## config.mk

```make
export PLATFORM = ihp-sg13g2
export DESIGN_NAME = comp_iter_flat
export DESIGN_NICKNAME = d
export VERILOG_FILES = /design/src/rtl/comp_iter_if.sv /design/src/rtl/comp_iter.sv /design/src/flat_wrapper.sv
export SDC_FILE = /design/constraint.sdc
export NUM_CORES = 1
export LEC_CHECK = 0
export BUFFER_PORTS_ARGS = -buffer_cell sg13g2_buf_4
export CORE_MARGIN = 25
export CORE_UTILIZATION = 40
export CTS_BUF_LIST = sg13g2_buf_4 sg13g2_buf_8
export DETAILED_ROUTE_END_ITERATION = 8
export GPL_TIMING_DRIVEN = 1
export REMOVE_ABC_BUFFERS = 1
export SLEW_MARGIN = 20
export SYNTH_ARGS = -nofsm -noshare
export SYNTH_HDL_FRONTEND = slang
export SYNTH_SLANG_ARGS = --single-unit
```

## constraint.sdc

```tcl
create_clock -name clk -period 1.9 [get_ports clk]
set_input_delay 0.095 -clock clk [delete_from_list [all_inputs] [get_ports clk]]
set_output_delay 0.095 -clock clk [all_outputs]
set_load 0.01 [all_outputs]
```

## src/rtl/comp_iter_if.sv

```systemverilog
// rtl/comp_iter_if.sv - operand/result handshake bundle for comp_iter
interface comp_iter_if #(
  parameter int N = 32
);
  logic         in_valid;
  logic         in_ready;
  logic [N-1:0] a;
  logic [N-1:0] b;
  logic         is_signed;
  logic         out_valid;
  logic         out_ready;
  logic         a_eq_b;
  logic         a_gt_b;
  logic         a_lt_b;

  modport master (
    output in_valid, a, b, is_signed, out_ready,
    input  in_ready, out_valid, a_eq_b, a_gt_b, a_lt_b
  );

  modport slave (
    input  in_valid, a, b, is_signed, out_ready,
    output in_ready, out_valid, a_eq_b, a_gt_b, a_lt_b
  );
endinterface

```

## src/rtl/comp_iter.sv

```systemverilog
// rtl/comp_iter.sv - multi-cycle N-bit comparator, W bits per cycle from the MSB chunk down
// COMP_ITER_EARLY_EXIT_EN: finish on the first differing chunk instead of always scanning K chunks
module comp_iter #(
  parameter int N = 32,
  parameter int W = 8
) (
  input  logic        clk,
  input  logic        rst,
  comp_iter_if.slave  bus
);
  localparam int K  = (W > 0) ? N / W : 1;
  localparam int IW = (K > 1) ? $clog2(K) : 1;
  localparam logic [31:0] WU = W;

  localparam logic [1:0] S_IDLE = 2'd0;
  localparam logic [1:0] S_RUN  = 2'd1;
  localparam logic [1:0] S_DONE = 2'd2;

  generate
    if (W < 1 || W > N || (N % W) != 0) begin : g_bad_params
      $error("comp_iter: W must divide N and satisfy 1 <= W <= N");
    end
  endgenerate

  logic [1:0]    state_q, state_d;
  logic [IW-1:0] idx_q, idx_d;
  logic [N-1:0]  a_q, a_d;
  logic [N-1:0]  b_q, b_d;
  logic          gt_q, gt_d;
  logic          lt_q, lt_d;

  logic [31:0]   shamt;
  logic [N-1:0]  a_sh, b_sh;
  logic [W-1:0]  a_chunk, b_chunk;
  logic          chunk_diff, chunk_gt, recorded, leave_run;

  // Current chunk is brought down to bit 0 so the compare is a fixed W-bit one
  assign shamt      = 32'(idx_q) * WU;
  assign a_sh       = a_q >> shamt;
  assign b_sh       = b_q >> shamt;
  assign a_chunk    = a_sh[W-1:0];
  assign b_chunk    = b_sh[W-1:0];
  assign chunk_diff = (a_chunk != b_chunk);
  assign chunk_gt   = (a_chunk > b_chunk);
  assign recorded   = gt_q | lt_q;

  always_comb begin
    leave_run = (idx_q == '0);
`ifdef COMP_ITER_EARLY_EXIT_EN
    if (chunk_diff) begin
      leave_run = 1'b1;
    end
`endif
  end

  always_comb begin
    state_d = state_q;
    idx_d   = idx_q;
    a_d     = a_q;
    b_d     = b_q;
    gt_d    = gt_q;
    lt_d    = lt_q;
    case (state_q)
      S_IDLE: begin
        if (bus.in_valid) begin
          a_d = bus.a;
          b_d = bus.b;
          // Flipping the sign bits maps two's-complement order onto unsigned order
          if (bus.is_signed) begin
            a_d[N-1] = ~bus.a[N-1];
            b_d[N-1] = ~bus.b[N-1];
          end
          idx_d   = IW'(K - 1);
          gt_d    = 1'b0;
          lt_d    = 1'b0;
          state_d = S_RUN;
        end
      end
      S_RUN: begin
        if (!recorded && chunk_diff) begin
          gt_d = chunk_gt;
          lt_d = ~chunk_gt;
        end
        if (leave_run) begin
          state_d = S_DONE;
        end else begin
          idx_d = idx_q - 1'b1;
        end
      end
      S_DONE: begin
        if (bus.out_ready) begin
          gt_d    = 1'b0;
          lt_d    = 1'b0;
          state_d = S_IDLE;
        end
      end
      default: begin
        state_d = S_IDLE;
      end
    endcase
  end

  always_ff @(posedge clk) begin
    if (rst) begin
      state_q <= S_IDLE;
      idx_q   <= '0;
      a_q     <= '0;
      b_q     <= '0;
      gt_q    <= 1'b0;
      lt_q    <= 1'b0;
    end else begin
      state_q <= state_d;
      idx_q   <= idx_d;
      a_q     <= a_d;
      b_q     <= b_d;
      gt_q    <= gt_d;
      lt_q    <= lt_d;
    end
  end

  // Flags are gated by DONE so they read 0 whenever no result is offered
  assign bus.in_ready  = (state_q == S_IDLE);
  assign bus.out_valid = (state_q == S_DONE);
  assign bus.a_gt_b    = (state_q == S_DONE) & gt_q;
  assign bus.a_lt_b    = (state_q == S_DONE) & lt_q;
  assign bus.a_eq_b    = (state_q == S_DONE) & ~gt_q & ~lt_q;
endmodule

```

## src/flat_wrapper.sv

```systemverilog
// flat-port wrapper written by rule: the top's interface ports become plain ports
module comp_iter_flat 
#(
  parameter int N = 32,
  parameter int W = 8
)
  (clk, rst, bus_in_valid, bus_a, bus_b, bus_is_signed, bus_out_ready, bus_in_ready, bus_out_valid, bus_a_eq_b, bus_a_gt_b, bus_a_lt_b);
  comp_iter_if #(.N(N)) bus_i ();
  input  logic clk;
  input  logic rst;
  input wire logic [$bits(bus_i.in_valid)-1:0] bus_in_valid;
  input wire logic [$bits(bus_i.a)-1:0] bus_a;
  input wire logic [$bits(bus_i.b)-1:0] bus_b;
  input wire logic [$bits(bus_i.is_signed)-1:0] bus_is_signed;
  input wire logic [$bits(bus_i.out_ready)-1:0] bus_out_ready;
  output wire logic [$bits(bus_i.in_ready)-1:0] bus_in_ready;
  output wire logic [$bits(bus_i.out_valid)-1:0] bus_out_valid;
  output wire logic [$bits(bus_i.a_eq_b)-1:0] bus_a_eq_b;
  output wire logic [$bits(bus_i.a_gt_b)-1:0] bus_a_gt_b;
  output wire logic [$bits(bus_i.a_lt_b)-1:0] bus_a_lt_b;
  assign bus_i.in_valid = bus_in_valid;
  assign bus_i.a = bus_a;
  assign bus_i.b = bus_b;
  assign bus_i.is_signed = bus_is_signed;
  assign bus_i.out_ready = bus_out_ready;
  assign bus_in_ready = bus_i.in_ready;
  assign bus_out_valid = bus_i.out_valid;
  assign bus_a_eq_b = bus_i.a_eq_b;
  assign bus_a_gt_b = bus_i.a_gt_b;
  assign bus_a_lt_b = bus_i.a_lt_b;
  comp_iter #(.N(N), .W(W)) u_core (.clk(clk), .rst(rst), .bus(bus_i));
endmodule
```

# Word-level counts from Yosys, hierarchy flattened
# Index checks and enable logic that the tools add are counted.
# W data, S select, Z words.
[word_totals]
regBits = 70
input_bits = 69
out_inout_bits = 5
elab_cells = 53
[op_classes]
add_sub_neg = 1
order_cmp = 1
n_eq_ne = 8
shifts = 2
muxes = 15
bitwise_logic = 10
n_reduce_logical = 10
[ops]
columns = ["cell", "count"]
rows = [
  ["$shr A32 B5 Y8", 2],
  ["$mux W2", 5],
  ["$gt A8 B8 Y1", 1],
  ["$ne A8 B8 Y1", 1],
  ["$mux W1", 6],
  ["$ne A2 B2 Y1 const B", 3],
  ["$pmux W1 S3", 2],
  ["$pmux W2 S3", 1],
  ["$reduce_and A3 Y1", 2],
  ["$not A1 Y1", 5],
  ["$and A1 B1 Y1", 4],
  ["$logic_not A2 Y1", 2],
  ["$ne A2 B1 Y1 const B", 2],
  ["$pmux W2 S2", 1],
  ["$reduce_and A4 Y1", 1],
  ["$reduce_bool A3 Y1", 1],
  ["$eq A2 B1 Y1 const B", 1],
  ["$eq A2 B2 Y1 const B", 1],
  ["$reduce_and A2 Y1", 1],
  ["$reduce_bool A2 Y1", 1],
  ["$sub A2 B1 Y2 const B", 1],
  ["$logic_and A1 B1 Y1", 1],
  ["$logic_not A1 Y1", 1],
  ["$or A1 B1 Y1", 1],
]

# Logic depth before layout (Yosys ltp)
# Gate-level depths: netlist of the first run.
[depth]
word_depth = 5
depth_mapped = 9

# Least setup slack after synthesis of the first run
# Ideal clock, no wire load.
[synth_path]
path_kind = "register -> register"
start = "reg u_core.idx_q[0]"
end = "reg u_core.gt_q"
arrival_ps = 1234
t_required_ps = 1781
slack_ps = 547
path_stages_with_launch = 9
n_path_buf = 1
period_less_slack_ps = 1353
path_cell_list = "dfrbpq_1 -> buf_16 -> mux4_1 -> xnor2_1 -> nand3_1 -> nor4_2 -> nand4_1 -> and4_1 -> a21o_1"
[synth_between]
elab_chain_len = 5
word_cells_on_any_way = 9
cone_classes = "order compare: 1; eq/ne: 2; shift: 2; mux: 2; reduce/logical: 2"
[synth_lines]
columns = ["element", "line_no", "source"]
rows = [
  ["from (decl)", "comp_iter.sv:26", "logic [IW-1:0] idx_q, idx_d;"],
  ["from (signal assigned)", "comp_iter.sv:113", "idx_q <= idx_d;"],
  ["parallel branches: the longest is 5 deep, another holds $gt A8 B8 Y1", "--", ""],
  ["to (signal assigned)", "comp_iter.sv:116", "gt_q <= gt_d;"],
  ["to (decl)", "comp_iter.sv:29", "logic gt_q, gt_d;"],
]
# Parallel ways; which one is timed is not known. The select of a mux whose other input is x is not followed.
# A chain may end at the register's enable or synchronous reset.

# Worst setup path in the final report of the first run
# Same ends and word-level chain as after synthesis.

==> results of run 1 <==
==> path summary, 6_finish.rpt <==
kind	from	end	slack [ns]	cells after the start
worst min register to register	u_core.a_q[9]$_SDFFE_PP0P_	u_core.a_q[9]$_SDFFE_PP0P_	0.30	2
worst max-delay path	u_core.idx_q[0]$_SDFFE_PP0P_	u_core.gt_q$_SDFFE_PP0P_	0.18	9
worst min-delay path	bus_is_signed	u_core.a_q[31]$_SDFFE_PP0P_	0.02	4
worst max register to register	u_core.idx_q[0]$_SDFFE_PP0P_	u_core.gt_q$_SDFFE_PP0P_	0.18	9
==> critical path, stage by stage, from the launching register on <==
cell      delay [ns]
dfrbpq_1        0.39
buf_2           0.25
buf_1           0.17
mux4_1          0.26
nor2b_1         0.08
nor2_1          0.07
a21oi_1         0.09
nand2_1         0.06
a21oi_1         0.10
a21o_1          0.13
==> metrics by stage <==
stage          worst slack, ns  utilization (%)
2_1_floorplan           0.0958                -
3_3_place_gp             0.270             51.3
6_report                 0.184             61.0
5_1_grt                 0.0353             61.0
3_5_place_dp             0.198             51.3
4_1_cts                  0.136             61.0
==> cells in the mapped netlist, drive strengths merged <==
master,n,area [sq um]
a22oi,2,21.7
mux4,16,610
nor2,16,116
a221oi,1,14.5
inv,5,27.2
nand4,2,21.8
nand2b,4,36.3
and2,5,45.4
nand3,2,18.1
tiehi,1,7.26
nor2b,9,81.6
a21o,2,25.4
buf,26,238
o21ai,8,72.6
a21oi,66,599
and4,1,14.5
xnor2,1,14.5
xor2,4,58.1
dfrbpq,70,3430
nand2,130,943
nor3,5,45.4
nor4,1,21.8
==> layout make-up <==
| class | instances | area, sq um | share of cell area, % |
|---|---|---|---|
| multi-input cells | 275 | 2760 | 28.8 |
| repair buffers | 178 | 2430 | 25.3 |
| tie cells | 70 | 508 | 5.29 |
| inverters | 5 | 27.2 | 0.284 |
| clock buffers | 17 | 392 | 4.08 |
| flip-flops and latches | 70 | 3430 | 35.7 |
| clock inverters | 10 | 54.4 | 0.567 |
==> cell families after synthesis <==
logic type	Yosys count	share of synthesized area, %
AO/OA/AOI/OAI	79	11.3
flip-flops	70	53.1
AND/OR/NAND/NOR	175	20.8
multiplexers	16	9.44
buffers and inverters	31	4.10
other	1	0.112
XOR/XNOR	5	1.12
==> timing repair <==
action / 4_1_cts / 5_1_grt
setup endpoints to repair: 0 / 1
hold endpoints to repair: 65 / 0
hold buffers: 66 / 0
gates resized for setup: 0 / 1
==> power by group <==
part / internal [W] / switching [W] / total [W]
Sequential: 0.00214 / 0.0000554 / 0.00220
Clock: 0.000649 / 0.000419 / 0.00107
Combinational: 0.000355 / 0.000260 / 0.000615
==> metal layers <==
metal   GRT usage, %  vias up
Metal1             -     1757
Metal2          16.6     1398
Metal3          9.66       43
Metal4        0.0287        2
Metal5             0        -
==> registers in the layout (all words and copies together), names as in the netlist <==
name,cells
u_core.a_q,32
u_core.b_q,32
u_core.idx_q,2
u_core.state_q,2
u_core.gt_q,1
u_core.lt_q,1
==> reports/qor.txt, run 1 <==
CTS H-tree lvls - 4
Post-CTS Setup Bufs - 0
Cells after Synth - 377
max-fanout violation count - 1
Rows - 33
# DRC - 0
DP Wirelength - 10900 um
Congestion Overflow GR - 0
slew at the pin closest to its max-slew limit - 0.326 ns
post-synthesis cell area - 0.00646 sq mm
DR vias - 3200
Finished Layout Cells - 625
hold slack final - 0.0231 ns
Pwr Density - 404 mW/mm^2
Critical Path RT - 2.12 ns
Synth Register Bits - 70
Worst setup SP type - flop
root buf cell - buf_4
area delta synth->final - 48.6%
area post-placement - 0.00807 sq mm
Clock Path Buffers - 2
Nets - 686
Post-Place Cells - 532
post-route cell area - 0.00960 sq mm
TNS Setup - 0 ns
most common cell after layout, fill and taps aside - nand2_1
Metal2 WL - 7630 um
routability cong. - 0.505
Final setup viols - 0
most frequent cells in the layout - nand2_1 (130), buf_4 (74), dfrbpq_1 (70), tiehi (70)
max-slew violations - 0
CTS clock-pin slew for the worst setup and hold paths - 0.04 ns
syn avg cell area - 17.1 sq um
layout cell share with drive strength beyond 1 - 15.4%
1st-iter DRT viols - 143
max layer used - Metal5
routed wire length per instance - 22.2 um
CTS Buf Count - 17
Arr. time, crit path - 1.94 ns
Sink Count - 70
wire length on Metal3 - 5960 um
first-pass GRT wire length - 22700 um
Tcrit/Tclk final - 90.3%
core area - 0.0157 sq mm
VDD IR-drop max - 6390 uV
Fillers - 791
largest net degree at the start of global routing - 17
min Tclk post-route - 1.72 ns
Metal4 WL - 265 um
sequential cell area fraction in the yosys report - 53.1%
CP Class - reg -> reg
outcome - complete, but fails checks
die area - 0.0314 sq mm
FMAX - 0.583 GHz
RSZ-0062 raised after global routing - false
initial antenna violation count - 0
CTS tree - built
GR Util All Layers - 6.37%
number of library cell types mapped by synthesis - 25
Tapcell Cnt - 0
first-pass detailed-route iteration total - 4
I/O pins - 74
vias per cell - 5.12
crit-path max FO - 8
vias in the first global route - 3555
effective utilization at floorplan - 41.0%
Pleak - 459 nW
YS warnings - 1
Hold WC Path Type - in -> reg
worst skew pair latency - 0.33 ns
Total Power - 0.00388 W
# diodes - 0
crit end category - flop
Die W - 177 um
maxcap violations - 0
failing checks - fanout limit
max_slew headroom - 87.0%
skew final - 0.00743 ns
antenna viol nets, final - 0
IO Port Bufs - 73
chip height - 177 um
WL final - 13900 um
Final Hold Vio Count - 0
(Power assumes the default switching activity.)
==> run 2: changes to the inputs <==
==> constraint.sdc (replaced) <==
create_clock -name clk -period 2.1 [get_ports clk]
set_input_delay 0.105 -clock clk [delete_from_list [all_inputs] [get_ports clk]]
set_output_delay 0.105 -clock clk [all_outputs]
set_load 0.01 [all_outputs]
==> run 2 against run 1 <==
The flow still finishes with violations (fanout limit); sequential cell count did not move; register-to-register slack improved by 0.12 ns; clock skew fell by 0.0012 ns; wire length rose by 0.40%; critical endpoint unchanged; largest cell class unchanged; highest routed layer is now Metal4.
==> reports/qor.txt, run 2 (synthesis gave the netlist of run 1 again) <==
CP dominant cell by count - buf_2 (was a21oi_1)
Final setup viols - 0 (unchanged)
slowest cell on the critical path - dfrbpq_1 (unchanged)
die area - 0.0314 sq mm (unchanged)
Post-CTS Hold Fix Bufs - 64 (was 66)
Tcrit/Tclk final - 85.6% (was 90.3%)
TNS Setup - 0 ns (unchanged)
GR Util All Layers - 6.46% (was 6.37%)
Metal2 WL - 7900 um (was 7630 um)
crit-path max FO - 8 (unchanged)
max-fanout violation count - 1 (unchanged)
Critical Path RT - 2.32 ns (was 2.12 ns)
# DRC - 0 (unchanged)
Rows - 33 (unchanged)
routability cong. - 0.504 (was 0.505)
max-slew violations - 0 (unchanged)
Worst Hold Depth - 4 (unchanged)
Arr. time, crit path - 2.02 ns (was 1.94 ns)
antenna viol nets, final - 0 (unchanged)
Sink Count - 70 (unchanged)
Pleak - 456 nW (was 459 nW)
most frequent cells in the layout - nand2_1 (130), buf_4 (74), dfrbpq_1 (70), tiehi (70), a21oi_1 (66) (was nand2_1 (130), buf_4 (74), dfrbpq_1 (70), tiehi (70))
Hold WC Path Type - in -> reg (unchanged)
crit end category - flop (unchanged)
Pwr Density - 366 mW/mm^2 (was 404 mW/mm^2)
Hold Path Origin - bus_out_ready (was bus_is_signed)
Die W - 177 um (unchanged)
skew final - 0.00627 ns (was 0.00743 ns)
Congestion Overflow GR - 0 (unchanged)
Worst R2R Path Depth - 8 (was 9)
Top Registers - u_core.a_q x32, u_core.b_q x32 (unchanged)
worst skew pair latency - 0.34 ns (was 0.33 ns)
IO Port Bufs - 73 (unchanged)
Metal4 WL - 102 um (was 265 um)
largest net degree at the start of global routing - 17 (unchanged)
FMAX - 0.556 GHz (was 0.583 GHz)
core area - 0.0157 sq mm (unchanged)
chip height - 177 um (unchanged)
failing checks - fanout limit (unchanged)
VDD IR-drop max - 4970 uV (was 6390 uV)
FF-to-FF Start - u_core.idx_q[0]$_SDFFE_PP0P_ (unchanged)
CTS H-tree lvls - 4 (unchanged)
Post-CTS Setup Bufs - 0 (unchanged)
CP Cell Sequence - buf_2 > buf_2 > mux4_1 > nor2b_1 > nor3_1 > nand4_1 > and4_1 > a21o_1 (was buf_2 > buf_1 > mux4_1 > nor2b_1 > nor2_1 > a21oi_1 > nand2_1 > a21oi_1 > a21o_1)
Clock Path Buffers - 2 (unchanged)
I/O pins - 74 (unchanged)
initial antenna violation count - 0 (unchanged)
outcome - complete, but fails checks (unchanged)
vias in the first global route - 3501 (was 3555)
wire length on Metal3 - 5920 um (was 5960 um)
slew at the pin closest to its max-slew limit - 0.280 ns (was 0.326 ns)
1st-iter DRT viols - 153 (was 143)
Finished Layout Cells - 626 (was 625)
CTS clock-pin slew for the worst setup and hold paths - 0.03 ns (was 0.04 ns)
CTS Buf Count - 17 (unchanged)
WL final - 13900 um (about the same)
DP Wirelength - 10900 um (about the same)
most common cell after layout, fill and taps aside - nand2_1 (unchanged)
root buf cell - buf_4 (unchanged)
Tapcell Cnt - 0 (unchanged)
first-pass detailed-route iteration total - 4 (unchanged)
worst reg2reg endpoint - u_core.gt_q$_SDFFE_PP0P_ (unchanged)
max layer used - Metal4 (was Metal5)
area delta synth->final - 48.4% (was 48.6%)
layout cell share with drive strength beyond 1 - 15.2% (was 15.4%)
CP Class - reg -> reg (unchanged)
CTS tree - built (unchanged)
max_slew headroom - 88.8% (was 87.0%)
Nets - 687 (was 686)
worst hold endpoint - u_core.state_q[1]$_SDFFE_PP0P_ (was u_core.a_q[31]$_SDFFE_PP0P_)
maxcap violations - 0 (unchanged)
DR vias - 3151 (was 3200)
Worst path max stage delay - 0.35 ns (was 0.39 ns)
Post-Place Cells - 535 (was 532)
first-pass GRT wire length - 22800 um (was 22700 um)
effective utilization at floorplan - 41.0% (unchanged)
routed wire length per instance - 22.2 um (about the same)
post-CTS resize count - 0 (unchanged)
r2r setup slk - 0.30 ns (was 0.18 ns)
Final Hold Vio Count - 0 (unchanged)
min Tclk post-route - 1.80 ns (was 1.72 ns)
RSZ-0062 raised after global routing - false (unchanged)
vias per cell - 5.03 (was 5.12)
# diodes - 0 (unchanged)
Worst setup SP type - flop (unchanged)
run 2: power breakdown:
part	switching (W)	internal, W
Combinational	0.000237	0.000320
Sequential	0.0000505	0.00194
Clock	0.000378	0.000588
run 2: layout make-up:
| type | count | area [sq um] |
|---|---|---|
| sequential | 70 | 3430 |
| clock buffer | 17 | 392 |
| tie | 70 | 508 |
| inverter | 5 | 27.2 |
| multi-input combinational | 275 | 2760 |
| fill | 815 | 6160 |
| timing repair buffer | 179 | 2420 |
| clock inverter | 10 | 54.4 |
run 2: critical path: cells and delay by family (launching register included):
kind            cells  cell delay (ns)
compound gates      1             0.10
buf+inv             2             0.39
flops               1             0.35
mux                 1             0.30
simple gates        4             0.55
run 2: through the flow:
| stage | worst slack, ns | utilization (%) | cell area (sq um) | total power (W) | hold WS, ns |
|---|---|---|---|---|---|
| final | 0.302 | 60.9 | 9590 | 0.00351 | 0.0215 |
| after global routing | 0.190 | 60.9 | 9590 | 0.00365 | 0.0210 |
| after CTS | 0.311 | 60.9 | 9590 | 0.00353 | 0.00464 |
| after detailed placement | 0.309 | 51.4 | 8100 | 0.00248 | 0.267 |
| after global placement | 0.414 | 51.4 | 8100 | 0.00247 | 0.261 |
| after floorplan | 0.296 | - | 6720 | 0.00229 | 0.158 |
run 2: per-layer routing:
layer | global-route usage (%) | vias to the layer above
Metal3 | 9.68 | 30
Metal4 | 0 | 0
Metal2 | 17.0 | 1365
Metal1 | - | 1756
Metal5 | 0 | -
run 2: how the worst max path moves through the flow:
stage               slack [ns]                       end  cells past startpoint                         start
detailed placement        0.31  u_core.gt_q$_SDFFE_PP0P_                      8  u_core.idx_q[0]$_SDFFE_PP0P_
global route              0.19  u_core.gt_q$_SDFFE_PP0P_                      8  u_core.idx_q[1]$_SDFFE_PP0P_
floorplan                 0.30  u_core.gt_q$_SDFFE_PP0P_                      7  u_core.idx_q[0]$_SDFFE_PP0P_
global placement          0.41  u_core.gt_q$_SDFFE_PP0P_                      8  u_core.idx_q[0]$_SDFFE_PP0P_
CTS                       0.31  u_core.gt_q$_SDFFE_PP0P_                      8  u_core.idx_q[0]$_SDFFE_PP0P_
finish                    0.30  u_core.gt_q$_SDFFE_PP0P_                      8  u_core.idx_q[0]$_SDFFE_PP0P_
==> run 3: changes to the inputs <==
--- a/config.mk
+++ b/config.mk
@@ -5,7 +5,7 @@
 export SDC_FILE = /design/constraint.sdc
 export NUM_CORES = 1
 export LEC_CHECK = 0
-export BUFFER_PORTS_ARGS = -buffer_cell sg13g2_buf_4
+export BUFFER_PORTS_ARGS = -buffer_cell sg13g2_buf_2
 export CORE_MARGIN = 25
 export CORE_UTILIZATION = 40
 export CTS_BUF_LIST = sg13g2_buf_4 sg13g2_buf_8
==> constraint.sdc (replaced) <==
create_clock -name clk -period 1.8 [get_ports clk]
set_input_delay 0.09 -clock clk [delete_from_list [all_inputs] [get_ports clk]]
set_output_delay 0.09 -clock clk [all_outputs]
set_load 0.01 [all_outputs]
==> run 3 against run 2 <==
The flow still finishes with violations (fanout limit); core utilization shrank 1.9 points; hold slack lost 0.0083 ns; wire length shrank 1.4%; fmax grew 11%; count of clock-buffer cells in the layout is the same; die area is the same; design area shrank 3.2%; global-route usage shrank 0.23 points.
==> reports/qor.txt, run 3 (synthesis gave the netlist of run 1 again) <==
outcome - complete, but fails checks (unchanged)
failing checks - fanout limit (unchanged)
layout cell share with drive strength beyond 1 - 15.7% (was 15.2%)
Sink Count - 70 (unchanged)
initial antenna violation count - 0 (unchanged)
IO Port Bufs - 73 (unchanged)
DR vias - 3217 (was 3151)
Final setup viols - 0 (unchanged)
antenna viol nets, final - 0 (unchanged)
GR Util All Layers - 6.23% (was 6.46%)
largest net degree at the start of global routing - 17 (unchanged)
Post-CTS Setup Bufs - 0 (unchanged)
effective utilization at floorplan - 41.0% (unchanged)
DP Wirelength - 10800 um (was 10900 um)
Worst setup SP type - flop (unchanged)
most common cell after layout, fill and taps aside - nand2_1 (unchanged)
CP Cell Sequence - buf_8 > buf_8 > mux4_1 > nor2b_1 > nor3_1 > nand4_1 > and4_1 > a21o_1 (was buf_2 > buf_2 > mux4_1 > nor2b_1 > nor3_1 > nand4_1 > and4_1 > a21o_1)
FMAX - 0.615 GHz (was 0.556 GHz)
first-pass GRT wire length - 22100 um (was 22800 um)
CTS tree - built (unchanged)
max_slew headroom - 87.7% (was 88.8%)
CP Class - reg -> reg (unchanged)
1st-iter DRT viols - 139 (was 153)
Nets - 691 (was 687)
Worst path max stage delay - 0.37 ns (was 0.35 ns)
max-fanout violation count - 1 (unchanged)
worst skew pair latency - 0.33 ns (was 0.34 ns)
I/O pins - 74 (unchanged)
Finished Layout Cells - 630 (was 626)
Final Hold Vio Count - 0 (unchanged)
TNS Setup - 0 ns (unchanged)
CP top delay family - simple AND/OR/NAND/NOR gates (unchanged)
skew final - 0.00153 ns (was 0.00627 ns)
crit-path max FO - 8 (unchanged)
post-CTS resize count - 0 (unchanged)
slew at the pin closest to its max-slew limit - 0.310 ns (was 0.280 ns)
Pwr Density - 437 mW/mm^2 (was 366 mW/mm^2)
Congestion Overflow GR - 0 (unchanged)
most frequent cells in the layout - nand2_1 (130), buf_2 (79), dfrbpq_1 (70), tiehi (70), dlygate4sd3_1 (67) (was nand2_1 (130), buf_4 (74), dfrbpq_1 (70), tiehi (70), a21oi_1 (66))
root buf cell - buf_4 (unchanged)
vias per cell - 5.11 (was 5.03)
Arr. time, crit path - 1.85 ns (was 2.02 ns)
Die W - 177 um (unchanged)
RSZ-0062 raised after global routing - false (unchanged)
Post-CTS Hold Fix Bufs - 67 (was 64)
CP dominant cell by count - buf_8 (was buf_2)
chip height - 177 um (unchanged)
Clock Path Buffers - 2 (unchanged)
maxcap violations - 0 (unchanged)
CTS H-tree lvls - 4 (unchanged)
buffer and inverter count on the worst path - 2 (unchanged)
Tcrit/Tclk final - 90.3% (was 85.6%)
area delta synth->final - 43.7% (was 48.4%)
first-pass detailed-route iteration total - 4 (unchanged)
max-slew violations - 0 (unchanged)
Pleak - 468 nW (was 456 nW)
# diodes - 0 (unchanged)
slowest cell on the critical path - dfrbpq_1 (unchanged)
die area - 0.0314 sq mm (unchanged)
Fillers - 825 (was 815)
Tapcell Cnt - 0 (unchanged)
# DRC - 0 (unchanged)
WL final - 13700 um (was 13900 um)
routed wire length per instance - 21.8 um (was 22.2 um)
crit end category - flop (unchanged)
Rows - 33 (unchanged)
routability cong. - 0.506 (was 0.504)
Post-Place Cells - 536 (was 535)
Critical Path RT - 2.02 ns (was 2.32 ns)
CTS clock-pin slew for the worst setup and hold paths - 0.03 ns (about the same)
Total Power - 0.00406 W (was 0.00351 W)
min Tclk post-route - 1.63 ns (was 1.80 ns)
CTS Buf Count - 17 (unchanged)
Top Registers - u_core.a_q x32, u_core.b_q x32 (unchanged)
core area - 0.0157 sq mm (unchanged)
vias in the first global route - 3439 (was 3501)
Hold WC Path Type - in -> reg (unchanged)
VDD IR-drop max - 9060 uV (was 4970 uV)
run 3: path summary, 6_finish.rpt:
check	start	end	slack [ns]	depth (start not counted)
worst max-delay path	u_core.idx_q[0]$_SDFFE_PP0P_	u_core.gt_q$_SDFFE_PP0P_	0.17	8
worst min-delay path	bus_b[31]	u_core.b_q[31]$_SDFFE_PP0P_	0.01	4
worst max register to register	u_core.idx_q[0]$_SDFFE_PP0P_	u_core.gt_q$_SDFFE_PP0P_	0.17	8
worst min register to register	u_core.a_q[8]$_SDFFE_PP0P_	u_core.a_q[8]$_SDFFE_PP0P_	0.30	2
run 3: where the power goes:
part / switching, W / internal, W
sequential: 0.0000599 / 0.00226
combinational: 0.000270 / 0.000351
clock: 0.000432 / 0.000686
run 3: metal layers:
layer	wire length (um)	track usage [%]	vias to the layer above	share of wire, %
Metal1	-	-	1772	-
Metal2	7560	16.2	1402	55
Metal3	5890	9.37	43	43
Metal4	280	0.143	0	2.0
Metal5	0	0	-	0
run 3: area by class of cell:
type	count	area, sq um	area share (%)
sequential	70	3430	36.9
clock inverter	10	54.4	0.586
multi-input combinational	275	2760	29.7
inverter	5	27.2	0.293
tie	70	508	5.47
clock buffer	17	392	4.22
timing repair buffer	183	2110	22.8
run 3: tightest hold or removal path, stage by stage:
cell and delay, ns:
buf_2 0.06, xor2_1 0.07, nor2_1 0.06, nor3_1 0.04
run 3: metrics by stage:
stage	setup WS (ns)	instance area, sq um	hold WS, ns	util [%]
6_report	0.174	9280	0.0132	58.9
3_5_place_dp	0.182	7740	0.264	49.2
5_1_grt	0.0875	9280	0.00163	58.9
3_3_place_gp	0.230	7740	0.260	49.2
2_1_floorplan	-0.00423	6720	0.143	-
4_1_cts	0.182	9280	0.00453	58.9
